$ cat src/rtl/imem_loader_pkg.sv
// imem_loader_pkg: shared state encoding and stream-format constants for the instruction-memory boot loader.
package imem_loader_pkg;
    typedef enum logic [2:0] {
        S_IDLE, S_LEN_HI, S_LEN_LO, S_DATA, S_CHECK, S_DONE, S_ERROR
    } state_e;
    localparam int HDR_BYTES      = 2;
    localparam int BYTES_PER_WORD = 4;
endpackage

$ cat src/rtl/imem_word_pack.sv
// imem_word_pack: big-endian 8->32 shift packer; word_valid fires combinationally with the 4th byte of each word.
module imem_word_pack
    import imem_loader_pkg::*;
(
    input  logic        clk,
    input  logic        rst,
    input  logic        clr,
    input  logic        in_valid,
    input  logic [7:0]  in_byte,
    output logic        word_valid,
    output logic [31:0] word
);
    logic [1:0]  cnt_q;
    logic [23:0] sh_q;

    assign word_valid = in_valid && (cnt_q == 2'(BYTES_PER_WORD - 1));
    assign word       = {sh_q, in_byte};

    always_ff @(posedge clk) begin
        if (!rst || clr) begin
            cnt_q <= '0;
            sh_q  <= '0;
        end else if (in_valid) begin
            cnt_q <= cnt_q + 2'd1;
            sh_q  <= {sh_q[15:0], in_byte};
        end
    end
endmodule

$ cat src/rtl/imem_loader.sv
// imem_loader: boot-time byte-stream loader writing big-endian words to instruction memory while holding the CPU.
// Define IMEM_LOADER_CHECKSUM_EN to require a trailing XOR checksum byte after the payload.
module imem_loader
    import imem_loader_pkg::*;
#(
    parameter int ADDR_W = 8,
    parameter int DEPTH  = 256
) (
    input  logic              clk,
    input  logic              rst,
    input  logic              start,
    input  logic              byte_valid,
    input  logic [7:0]        byte_data,
    output logic              byte_ready,
    output logic              imem_we,
    output logic [ADDR_W-1:0] imem_addr,
    output logic [31:0]       imem_wdata,
    output logic              cpu_hold,
    output logic              done,
    output logic              error
);
`ifdef IMEM_LOADER_CHECKSUM_EN
    localparam state_e S_FIN = S_CHECK;
    logic [7:0] xor_q;
`else
    localparam state_e S_FIN = S_DONE;
`endif
    state_e            state_q, state_d;
    logic [7:0]        len_hi_q;
    logic [15:0]       cnt_q;
    logic [ADDR_W-1:0] addr_q;
    logic [31:0]       wdata_q, word;
    logic              we_q, acc, restart, last_wr, wv;
    logic [15:0]       n;

    assign acc     = byte_valid && byte_ready;
    assign restart = start && (state_q == S_IDLE || state_q == S_DONE || state_q == S_ERROR);
    assign last_wr = we_q && (cnt_q == 16'd1);
    assign n       = {len_hi_q, byte_data};

    imem_word_pack u_pack (
        .clk        (clk),
        .rst        (rst),
        .clr        (restart),
        .in_valid   (acc && state_q == S_DATA),
        .in_byte    (byte_data),
        .word_valid (wv),
        .word       (word)
    );

    always_comb begin
        state_d    = state_q;
        byte_ready = 1'b0;
        case (state_q)
            S_IDLE, S_DONE, S_ERROR: if (start) state_d = S_LEN_HI;
            S_LEN_HI: begin
                byte_ready = 1'b1;
                if (byte_valid) state_d = S_LEN_LO;
            end
            S_LEN_LO: begin
                byte_ready = 1'b1;
                if (byte_valid) state_d = (n == '0) ? S_FIN : (n > 16'(DEPTH)) ? S_ERROR : S_DATA;
            end
            // Stall the stream for the final write so no byte past the payload is taken as data.
            S_DATA: begin
                byte_ready = !last_wr;
                if (last_wr) state_d = S_FIN;
            end
`ifdef IMEM_LOADER_CHECKSUM_EN
            S_CHECK: begin
                byte_ready = 1'b1;
                if (byte_valid) state_d = (byte_data == xor_q) ? S_DONE : S_ERROR;
            end
`endif
            default: state_d = S_IDLE;
        endcase
    end

    always_ff @(posedge clk) begin
        if (!rst) begin
            state_q  <= S_IDLE;
            len_hi_q <= '0;
            cnt_q    <= '0;
            addr_q   <= '0;
            wdata_q  <= '0;
            we_q     <= 1'b0;
        end else begin
            state_q <= state_d;
            we_q    <= wv;
            if (wv) wdata_q <= word;
            if (acc && state_q == S_LEN_HI) len_hi_q <= byte_data;
            if (restart) addr_q <= '0;
            else if (we_q) addr_q <= addr_q + 1'b1;
            if (restart) cnt_q <= '0;
            else if (acc && state_q == S_LEN_LO) cnt_q <= n;
            else if (we_q) cnt_q <= cnt_q - 16'd1;
        end
    end

`ifdef IMEM_LOADER_CHECKSUM_EN
    always_ff @(posedge clk) begin
        if (!rst || restart) xor_q <= '0;
        else if (acc && state_q == S_DATA) xor_q <= xor_q ^ byte_data;
    end
`endif

    assign imem_we    = we_q;
    assign imem_addr  = addr_q;
    assign imem_wdata = wdata_q;
    assign done       = (state_q == S_DONE);
    assign error      = (state_q == S_ERROR);
    assign cpu_hold   = (state_q != S_DONE);
endmodule

$ cat config.mk
export PLATFORM = asap7
export DESIGN_NAME = imem_loader
export DESIGN_NICKNAME = d
export VERILOG_FILES = /design/src/rtl/imem_loader_pkg.sv /design/src/rtl/imem_word_pack.sv /design/src/rtl/imem_loader.sv
export SDC_FILE = /design/constraint.sdc
export NUM_CORES = 1
export LEC_CHECK = 0
export BUFFER_PORTS_ARGS = -buffer_cell BUFx2_ASAP7_75t_R
export CAP_MARGIN = 20
export CORE_MARGIN = 1.2
export CORE_UTILIZATION = 65
export CORNER = WC
export CTS_BUF_LIST = BUFx8_ASAP7_75t_R
export DETAILED_ROUTE_END_ITERATION = 10
export MAX_ROUTING_LAYER = M5
export PLACE_DENSITY = 0.95
export SLEW_MARGIN = 20
export SYNTH_ARGS = -nofsm -noshare
export SYNTH_HDL_FRONTEND = slang
export SYNTH_HIERARCHICAL = 1
export SYNTH_MINIMUM_KEEP_SIZE = 0
export SYNTH_SLANG_ARGS = --single-unit
export TNS_END_PERCENT = 20
$ cat constraint.sdc
# times in ps, capacitances in fF
create_clock -name clk -period 1120 [get_ports clk]
set_input_delay 56 -clock clk [delete_from_list [all_inputs] [get_ports clk]]
set_output_delay 56 -clock clk [all_outputs]
set_load 2 [all_outputs]
==> key figures, run 1 <==
Floorplan
  • # rows: 37
  • Die Height: approximately 13 um
  • Io pins: 57
  • Core area: 103 um2
  • Die area: between 150 and 200 um2
  • Initial Utilization: 0.683
  • Die Width: ~13 um

Layout
  • Most frequent cells in the layout: 107 x INVx1, 94 x DFFHQNx1, 79 x NAND2x1
  • Area growth from synthesis to layout: -1.06%
  • Commonest non-fill, non-tap cell in the layout: INVx1
  • Final Instance Area: ~70 um2
  • Nets: around 560
  • # diodes: 0
  • Proportion of layout cells with a drive suffix above 1: 0.364
  • Util after Layout: 0.676

STA
  • Final hold vios: 0
  • Clock period minus final worst setup slack: between 800 and 900 ps
  • Rel. slew slack: 0.303
  • Clock skew: 5.53 ps
  • Post-route setup slack: about 260 ps
  • RSZ-0062 raised after global routing: false
  • Final setup violation count: 0
  • Slew Viols, Final: 0
  • Tightest Pin Transition: ~220 ps
  • FMAX: 1160 MHz
  • Period utilization: 0.766
  • TNS Setup: 0 ps

Power
  • Leakage power: roughly 990 nW
  • Worst vdd ir: just over 1000 uV
  • Pwr dens: between 2000 and 3000 nW/um2

Setup path
  • Max FO, Critical Path: just under 50
  • Startpoint class of the critical path: register
  • Critical path required time: roughly 1200 ps
  • Crit end category: register
  • Worst EP arrival: a little over 900 ps
  • Critical path type: reg -> reg

Route
  • Drt wl/cell: 1.69 um
  • DR iter-0 viols: 161
  • Post-route DRC: 0
  • Via/cell ratio: slightly below 7
  • WL final: approximately 1.1 mm
  • Pre-antenna DRT Iters: 4
  • Vias: approximately 4300
  • DRT antenna net count: 0

Clocking
  • H-Tree Depth: 3
  • Hold buffer count at cts: 0
  • TritonCTS Buffers: 9
  • Clock slew at reported path FFs: 26 ps
  • Worst skew pair latency: 78 ps
  • Clk sink count: 94
  • Setup Fix Bufs, Post-CTS: 0
  • Resized Gates After CTS: 0
  • Clk root buf: BUFx8
  • Clock Tree Buf Depth: 2
  • CTS tree: done

GRT
  • Global Route Usage Sum: 0.104
  • Largest net degree at the start of global routing: 50
  • Vias in the first global route: between 3000 and 4000
  • First-pass GRT wire length: around 1.8 mm
  • Grt total ovfl: 0

Yosys
  • Synth warn: 33
  • Gate count after technology mapping: 591
  • Seq cells post-synth: between 90 and 100
  • Netlist cell types: 30
  • Syn nets: ~600
  • Synthesized area: 70.4 um2
  • Syn Area/Cell: between 0.1 and 0.15 um2
  • Sequential share of the synthesized area: 0.389

Placed design
  • DP Worst Slack: 266 ps
  • PortBufs: between 50 and 60
  • Post-placement cell area: 67.3 um2
  • Hpwl dp: about 760 um
  • GPL Wtd Cong: approximately 0.63

Status
  • Run status: finished clean

Run
  • MaxCap Viol Count: 0

Min path
  • Min-delay worst type: in -> reg
[sequential cells by signal, summed over array words and instances (netlist names)]
register	cells
imem_wdata	32
u_pack/sh_q	24
cnt_q	16
imem_addr	8
len_hi_q	8
state_q	3
u_pack/cnt_q	2
imem_we	1
[cells in the mapped netlist, drive strengths merged]
cell / instances / share of area
OA22: 1 / 0.0021
NOR3: 1 / 0.0023
OR4: 3 / 0.0043
XOR2: 3 / 0.0068
OR5: 1 / 0.0017
AOI21: 4 / 0.0066
OA211: 71 / 0.12
OAI21: 2 / 0.0033
BUF: 109 / 0.13
OR3: 7 / 0.0087
INV: 110 / 0.070
OR2: 4 / 0.0050
AND2: 21 / 0.026
OA21: 10 / 0.014
AO21: 16 / 0.020
AND5: 5 / 0.0083
DFFHQN: 94 / 0.39
XNOR2: 14 / 0.032
NOR2: 6 / 0.0075
AND3: 15 / 0.019
AND4: 15 / 0.022
NAND2: 79 / 0.098
[final timing paths]
kind / slack, ps / endpoint / from / depth (start not counted)
worst min register to register: 103 / imem_addr[3]$_SDFFE_PP0P_ / imem_addr[3]$_SDFFE_PP0P_ / 2
worst min-delay path: 24 / imem_addr[0]$_SDFFE_PP0P_ / start / 3
worst max-delay path: 262 / imem_wdata[29]$_SDFFE_PN0P_ / state_q[2]$_SDFFE_PN0P_ / 10
worst max register to register: 262 / imem_wdata[29]$_SDFFE_PN0P_ / state_q[2]$_SDFFE_PN0P_ / 10
[cell families (layout without fill, tap and decap cells)]
group / after synthesis / after routing / share of synthesized area
xor+xnor: 17 / 17 / 0.0391
compound gates: 104 / 104 / 0.164
simple gates: 157 / 157 / 0.203
flops: 94 / 94 / 0.389
buf+inv: 219 / 185 / 0.204
[per-layer routing]
metal,wire length [um],part of all wire,track usage,up-vias
M5,42,0.039,0.0294,0
M3,522,0.49,0.160,241
M4,92,0.086,0.0220,51
M1,-,-,-,1729
M7,0,0,-,-
M6,0,0,-,0
M2,408,0.38,0.179,2229
[power by group]
| part | internal [mW] | switching, mW |
|---|---|---|
| clock | 0.0250 | 0.0255 |
| sequential | 0.0844 | 0.00532 |
| combinational | 0.0172 | 0.0184 |
[area by class of cell]
| cell class | count | area, um2 |
|---|---|---|
| fill | 511 | 33.4 |
| multi-input combinational | 278 | 28.6 |
| timing repair buffer | 59 | 4.40 |
| clock buffer | 10 | 1.75 |
| clock inverter | 6 | 0.365 |
| sequential | 94 | 27.4 |
| tap | 74 | 2.16 |
| inverter | 110 | 4.97 |
[critical path, cell delays in order, from the launching register on]
cell,delay [ps]
DFFHQNx1,128
INVx2,48
OR3x1,57
AOI21x1,41
AND5x1,154
INVx6,85
OR3x1,74
INVx3,87
BUFx3,89
NAND2x1,22
OA211x2,56
[per-stage QoR]
| stage | hold slack [ps] | total power [mW] | instances |
|---|---|---|---|
| after floorplan | 75.4 | 0.129 | 591 |
| after global routing | 24.4 | 0.181 | 631 |
| after CTS | 22.9 | 0.176 | 629 |
| final | 24.2 | 0.177 | 631 |
| after detailed placement | 103 | 0.128 | 613 |
| after global placement | 101 | 0.127 | 613 |
(Power assumes the default switching activity.)
==> run 2, diff against run 1 <==
--- a/config.mk
+++ b/config.mk
@@ -8,12 +8,12 @@
 export BUFFER_PORTS_ARGS = -buffer_cell BUFx2_ASAP7_75t_R
 export CAP_MARGIN = 20
 export CORE_MARGIN = 1.2
-export CORE_UTILIZATION = 65
+export CORE_UTILIZATION = 55
 export CORNER = WC
 export CTS_BUF_LIST = BUFx8_ASAP7_75t_R
 export DETAILED_ROUTE_END_ITERATION = 10
 export MAX_ROUTING_LAYER = M5
-export PLACE_DENSITY = 0.95
+export PLACE_DENSITY = 0.9
 export SLEW_MARGIN = 20
 export SYNTH_ARGS = -nofsm -noshare
 export SYNTH_HDL_FRONTEND = slang
==> constraint.sdc (replaced) <==
# times in ps, capacitances in fF
create_clock -name clk -period 770 [get_ports clk]
set_input_delay 38.5 -clock clk [delete_from_list [all_inputs] [get_ports clk]]
set_output_delay 38.5 -clock clk [all_outputs]
set_load 2 [all_outputs]
==> run 2 against run 1 <==
Clock skew is 0.75 ps higher. Worst hold slack got worse by 22 ps. Sequential power up 43%. Combinational power is 47% higher. Sequential cell count did not move. Non-clock buffer count up 2. Sequential share of layout area decreased by 0.44 points. Highest routed layer unchanged.
==> key figures, run 2 (synthesis gave the netlist of run 1 again) <==
Power
  • Leakage power: 999 nW (+1.2%)
  • Worst vdd ir: 2130 uV (+110%)
  • Pwr dens: 3710 nW/um2 (+46%)

Placed design
  • GPL Wtd Cong: 0.668 (+6.2%)
  • Hpwl dp: 785 um (+3.2%)
  • PortBufs: 56 (unchanged)

STA
  • Fin Hold WS: 2.31 ps (-21.9 ps)
  • Final hold vios: 0 (unchanged)
  • FMAX: 1510 MHz (+30%)
  • Rel. slew slack: 0.230 (-0.0731)
  • Slew Viols, Final: 0 (unchanged)
  • RSZ-0062 raised after global routing: false
  • Tightest Pin Transition: 246 ps (+23.4 ps)
  • Clock period minus final worst setup slack: 663 ps (-196 ps)
  • Final setup violation count: 0 (unchanged)
  • Clock skew: 6.29 ps (+0.750 ps)
  • TNS Setup: 0 ps (unchanged)
  • Period utilization: 0.861 (+0.0942)

GRT
  • Global Route Usage Sum: 0.0930 (-0.0114)
  • Vias in the first global route: 3918 (-0.91%)
  • Grt total ovfl: 0 (unchanged)
  • Largest net degree at the start of global routing: 50 (unchanged)
  • First-pass GRT wire length: 1.81 mm (+3.5%)

Route
  • Pre-antenna DRT Iters: 4 (unchanged)
  • Drt wl/cell: 1.70 um (+0.57%)
  • DRT antenna net count: 0 (unchanged)
  • Via/cell ratio: 6.51 (-3.3%)
  • WL final: 1.09 mm (+2.2%)
  • DR iter-0 viols: 107 (-34%)
  • Vias: 4176 (-1.7%)
  • Post-route DRC: 0 (unchanged)

Clocking
  • Setup Fix Bufs, Post-CTS: 0 (unchanged)
  • H-Tree Depth: 3 (unchanged)
  • Worst skew pair latency: 80 ps (+2 ps)
  • Hold buffer count at cts: 0 (unchanged)
  • Clk sink count: 94 (unchanged)
  • CTS tree: done
  • TritonCTS Buffers: 9 (unchanged)
  • Clock Tree Buf Depth: 2 (unchanged)
  • Clock slew at reported path FFs: 28 ps (+3 ps)
  • Resized Gates After CTS: 0 (unchanged)
  • Clk root buf: BUFx8

Layout
  • Number of flip-flops in the largest register: 32 (unchanged)
  • Proportion of layout cells with a drive suffix above 1: 0.370 (+0.00585)
  • Commonest non-fill, non-tap cell in the layout: INVx1
  • Most frequent cells in the layout: 105 x INVx1, 94 x DFFHQNx1, 79 x NAND2x1
  • Nets: 566 (+0.35%)
  • # diodes: 0 (unchanged)
  • Area growth from synthesis to layout: 0.0625%

Setup path
  • Critical path type: reg -> reg
  • Crit path max-delay cell type: DFFHQNx1
  • Max FO, Critical Path: 27 (-45%)
  • Critical path required time: 841 ps (-348 ps)
  • Worst EP arrival: 734 ps (-194 ps)
  • CP Cell Sequence: INVx2 -> OR3x1 -> AOI21x1 -> AND5x1 -> INVx6 -> OR3x1 -> INVx3 -> BUFx5 -> NAND2x1 -> OA211x2
  • Slowest stage delay, CP: 132 ps (-22 ps)
  • Crit end category: register
  • Startpoint class of the critical path: register
  • Most frequent CP cell: OR3x1

Floorplan
  • Die Width: 13.7 um (+7.1%)
  • # rows: 41 (+11%)
  • Io pins: 57 (unchanged)
  • Die Height: 13.7 um (+7.1%)
  • Initial Utilization: 0.566 (-0.117)
  • Die area: 188 um2 (+15%)
  • Core area: 124 um2 (+21%)

Run
  • MaxCap Viol Count: 0 (unchanged)

Status
  • Run status: finished clean

Min path
  • Min-delay worst type: in -> reg
-- run 2: where the power goes --
| part | internal [mW] | switching [mW] | leakage (nW) |
|---|---|---|---|
| Clock | 0.0380 | 0.0411 | 42.0 |
| Sequential | 0.123 | 0.00624 | 237 |
| Combinational | 0.0248 | 0.0279 | 720 |
-- run 2: per-layer routing --
metal	vias to the layer above	GRT usage	wire length, um
M1	1732	-	-
M2	2171	0.157	429
M3	216	0.142	531
M4	57	0.0215	80
M5	0	0.0284	47
M6	0	-	0
M7	-	-	0
-- run 2: final timing paths --
check	from	end	slack (ps)	cells after the start
min reg2reg	imem_addr[5]$_SDFFE_PP0P_	imem_addr[5]$_SDFFE_PP0P_	103	2
max reg2reg	state_q[2]$_SDFFE_PN0P_	imem_wdata[31]$_SDFFE_PN0P_	107	10
min	start	imem_addr[0]$_SDFFE_PP0P_	2	3
max	state_q[2]$_SDFFE_PN0P_	imem_wdata[31]$_SDFFE_PN0P_	107	10
-- run 2: metrics by stage --
stage | util | instance area (um2) | setup WS (ps) | std cells | power [mW]
6_report | 0.566 | 70.4 | 107 | 641 | 0.262
5_1_grt | 0.566 | 70.4 | 81.9 | 641 | 0.268
4_1_cts | 0.566 | 70.4 | 109 | 641 | 0.262
3_5_place_dp | 0.546 | 67.9 | 115 | 625 | 0.186
3_3_place_gp | 0.546 | 67.9 | 136 | 625 | 0.185
2_1_floorplan | - | 70.4 | 79.0 | 591 | 0.187
-- run 2: cell type report --
| class | instances | area [um2] |
|---|---|---|
| Clock buffer | 10 | 1.75 |
| Clock inverter | 6 | 0.758 |
| Fill cell | 613 | 53.9 |
| Inverter | 110 | 4.97 |
| Multi-Input combinational cell | 278 | 28.6 |
| Sequential cell | 94 | 27.4 |
| Tap cell | 82 | 2.39 |
| Timing Repair Buffer | 61 | 4.56 |
-- run 2: critical path: cells and delay by family, from the launching register on --
kind | cells | cell delay, ps
and+or+nand+nor | 4 | 219
buffers and inverters | 4 | 204
DFF | 1 | 132
AOI/OAI and AO/OA | 2 | 98
==> run 3, diff against run 2 <==
--- a/config.mk
+++ b/config.mk
@@ -7,7 +7,7 @@
 export LEC_CHECK = 0
 export BUFFER_PORTS_ARGS = -buffer_cell BUFx2_ASAP7_75t_R
 export CAP_MARGIN = 20
-export CORE_MARGIN = 1.2
+export CORE_MARGIN = 2
 export CORE_UTILIZATION = 55
 export CORNER = WC
 export CTS_BUF_LIST = BUFx8_ASAP7_75t_R
==> run 3 against run 2 <==
Maximum frequency fell by 1.6%. Non-clock buffer count rose by 3. Register-to-register slack got worse by 11 ps. Count of clock-buffer cells in the layout fell by 1. Wire length rose by 6.2%. Final cell count rose by 0.31%. First-iteration DRC count did not move. Worst setup slack got worse by 11 ps. Critical endpoint is now imem_wdata[22]$_SDFFE_PN0P_. Sequential power barely moved. Critical path depth did not move. Clock power fell by 7.3%. Global-route usage fell by 1.3 points.
==> key figures, run 3 (synthesis gave the netlist of run 1 again) <==
Setup path
  • Startpoint class of the critical path: register
  • Critical path type: reg -> reg
  • Critical path required time: 840 ps (about the same)
  • Crit end category: register
  • Worst EP arrival: 744 ps (+10 ps)
  • Max FO, Critical Path: 28 (+3.7%)
  • Internal reg-to-reg setup slack: 97 ps (-11 ps)

Min path
  • Min-delay worst type: in -> reg

Clocking
  • Clock slew at reported path FFs: 27 ps (about the same)
  • Worst skew pair latency: 78 ps (-2 ps)
  • Resized Gates After CTS: 0 (unchanged)
  • Clock Tree Buf Depth: 2 (unchanged)
  • Hold buffer count at cts: 1 (+1)
  • Clk sink count: 94 (unchanged)
  • TritonCTS Buffers: 9 (unchanged)
  • H-Tree Depth: 3 (unchanged)
  • CTS tree: done
  • Setup Fix Bufs, Post-CTS: 0 (unchanged)
  • Clk root buf: BUFx8

Floorplan
  • Io pins: 57 (unchanged)
  • Die area: 234 um2 (+25%)
  • Die Width: 15.3 um (+12%)
  • # rows: 41 (unchanged)
  • Die Height: 15.3 um (+12%)
  • Initial Utilization: 0.566 (unchanged)
  • Core area: 124 um2 (unchanged)

STA
  • Period utilization: 0.875 (+0.0139)
  • RSZ-0062 raised after global routing: false
  • Final hold vios: 0 (unchanged)
  • TNS Setup: 0 ps (unchanged)
  • Final setup violation count: 0 (unchanged)
  • Clock skew: 4.43 ps (-1.86 ps)
  • Tightest Pin Transition: 234 ps (-12.6 ps)
  • Post-route setup slack: 96.5 ps (-10.7 ps)
  • Rel. slew slack: 0.269 (+0.0392)
  • Clock period minus final worst setup slack: 673 ps (+10.7 ps)
  • FMAX: 1480 MHz (-1.6%)
  • Slew Viols, Final: 0 (unchanged)

Placed design
  • DP Worst Slack: 110 ps (-4.58 ps)
  • GPL Wtd Cong: 0.607 (-9.1%)
  • Hpwl dp: 838 um (+6.8%)
  • PortBufs: 56 (unchanged)

Layout
  • Most frequent cells in the layout: 105 x INVx1, 94 x DFFHQNx1, 79 x NAND2x1
  • Nets: 569 (+0.53%)
  • Commonest non-fill, non-tap cell in the layout: INVx1
  • Proportion of layout cells with a drive suffix above 1: 0.373 (+0.00224)
  • Number of flip-flops in the largest register: 32 (unchanged)
  • # diodes: 0 (unchanged)
  • Area growth from synthesis to layout: -0.248%

GRT
  • Grt total ovfl: 0 (unchanged)
  • Global Route Usage Sum: 0.0801 (-0.0129)
  • Largest net degree at the start of global routing: 50 (unchanged)
  • Vias in the first global route: 3959 (+1.0%)
  • First-pass GRT wire length: 1.87 mm (+2.9%)

Power
  • Leakage power: 997 nW (-0.19%)
  • Worst vdd ir: 1840 uV (-13%)
  • Pwr dens: 3660 nW/um2 (-1.5%)

Route
  • Post-route DRC: 0 (unchanged)
  • Pre-antenna DRT Iters: 3 (-1)
  • Drt wl/cell: 1.80 um (+5.8%)
  • DR iter-0 viols: 107 (unchanged)
  • WL final: 1.16 mm (+6.2%)
  • Via/cell ratio: 6.63 (+1.8%)
  • DRT antenna net count: 0 (unchanged)
  • Vias: 4265 (+2.1%)

Run
  • MaxCap Viol Count: 0 (unchanged)

Status
  • Run status: finished clean
==> run 3: cell types whose count changed in the layout (fill, tap and decap cells not counted) <==
cell,before,now
INVx3,1,3
BUFx3,0,1
CKINVDCx5p33,1,0
BUFx8,10,9
BUFx5,1,0
BUFx4f,0,1
INVx5,1,0
BUFx2,59,61
==> run 3: through the flow <==
step / hold WS, ps / power [mW] / util / cell area, um2 / std cells
6_report: 20.5 / 0.257 / 0.565 / 70.2 / 643
5_1_grt: 18.5 / 0.264 / 0.565 / 70.2 / 643
4_1_cts: 19.0 / 0.257 / 0.563 / 70.0 / 641
3_3_place_gp: 88.8 / 0.185 / 0.546 / 67.9 / 625
2_1_floorplan: 57.9 / 0.187 / - / 70.4 / 591
3_5_place_dp: 86.6 / 0.186 / 0.546 / 67.9 / 625
==> run 3: metal layers <==
layer | GRT usage | wire length, um | share of wire | up-vias
M1 | - | - | - | 1738
M2 | 0.127 | 426 | 0.37 | 2258
M3 | 0.126 | 579 | 0.50 | 220
M4 | 0.0233 | 104 | 0.090 | 49
M5 | 0.0232 | 44 | 0.038 | 0
M6 | - | 0 | 0 | 0
M7 | - | 0 | 0 | -
==> run 3: worst paths after layout <==
| check | cells past startpoint | end | startpoint |
|---|---|---|---|
| max | 10 | imem_wdata[22]$_SDFFE_PN0P_ | state_q[2]$_SDFFE_PN0P_ |
| min reg2reg | 2 | imem_addr[5]$_SDFFE_PP0P_ | imem_addr[5]$_SDFFE_PP0P_ |
| max reg2reg | 10 | imem_wdata[22]$_SDFFE_PN0P_ | state_q[2]$_SDFFE_PN0P_ |
| min | 2 | len_hi_q[3]$_SDFFE_PN0P_ | byte_data[3] |
==> run 3: critical path: stages, from the launching register on <==
cell	delay (ps)
DFFHQNx1	128
INVx2	51
OR3x1	59
AOI21x1	41
AND5x1	90
INVx6	18
OR3x1	55
INVx3	62
BUFx6f	68
NAND2x1	21
OA211x2	56
==> run 3: layout make-up <==
| cell class | count | area (um2) |
|---|---|---|
| fill | 606 | 54.1 |
| clock inverter | 6 | 0.481 |
| inverter | 110 | 4.97 |
| tap | 82 | 2.39 |
| sequential | 94 | 27.4 |
| multi-input combinational | 278 | 28.6 |
| clock buffer | 9 | 1.57 |
| timing repair buffer | 64 | 4.80 |
==> run 3: power breakdown <==
group          internal (mW)  switching (mW)
Combinational         0.0254          0.0284
Clock                 0.0340          0.0394
Sequential             0.123         0.00620
Total                  0.182          0.0739
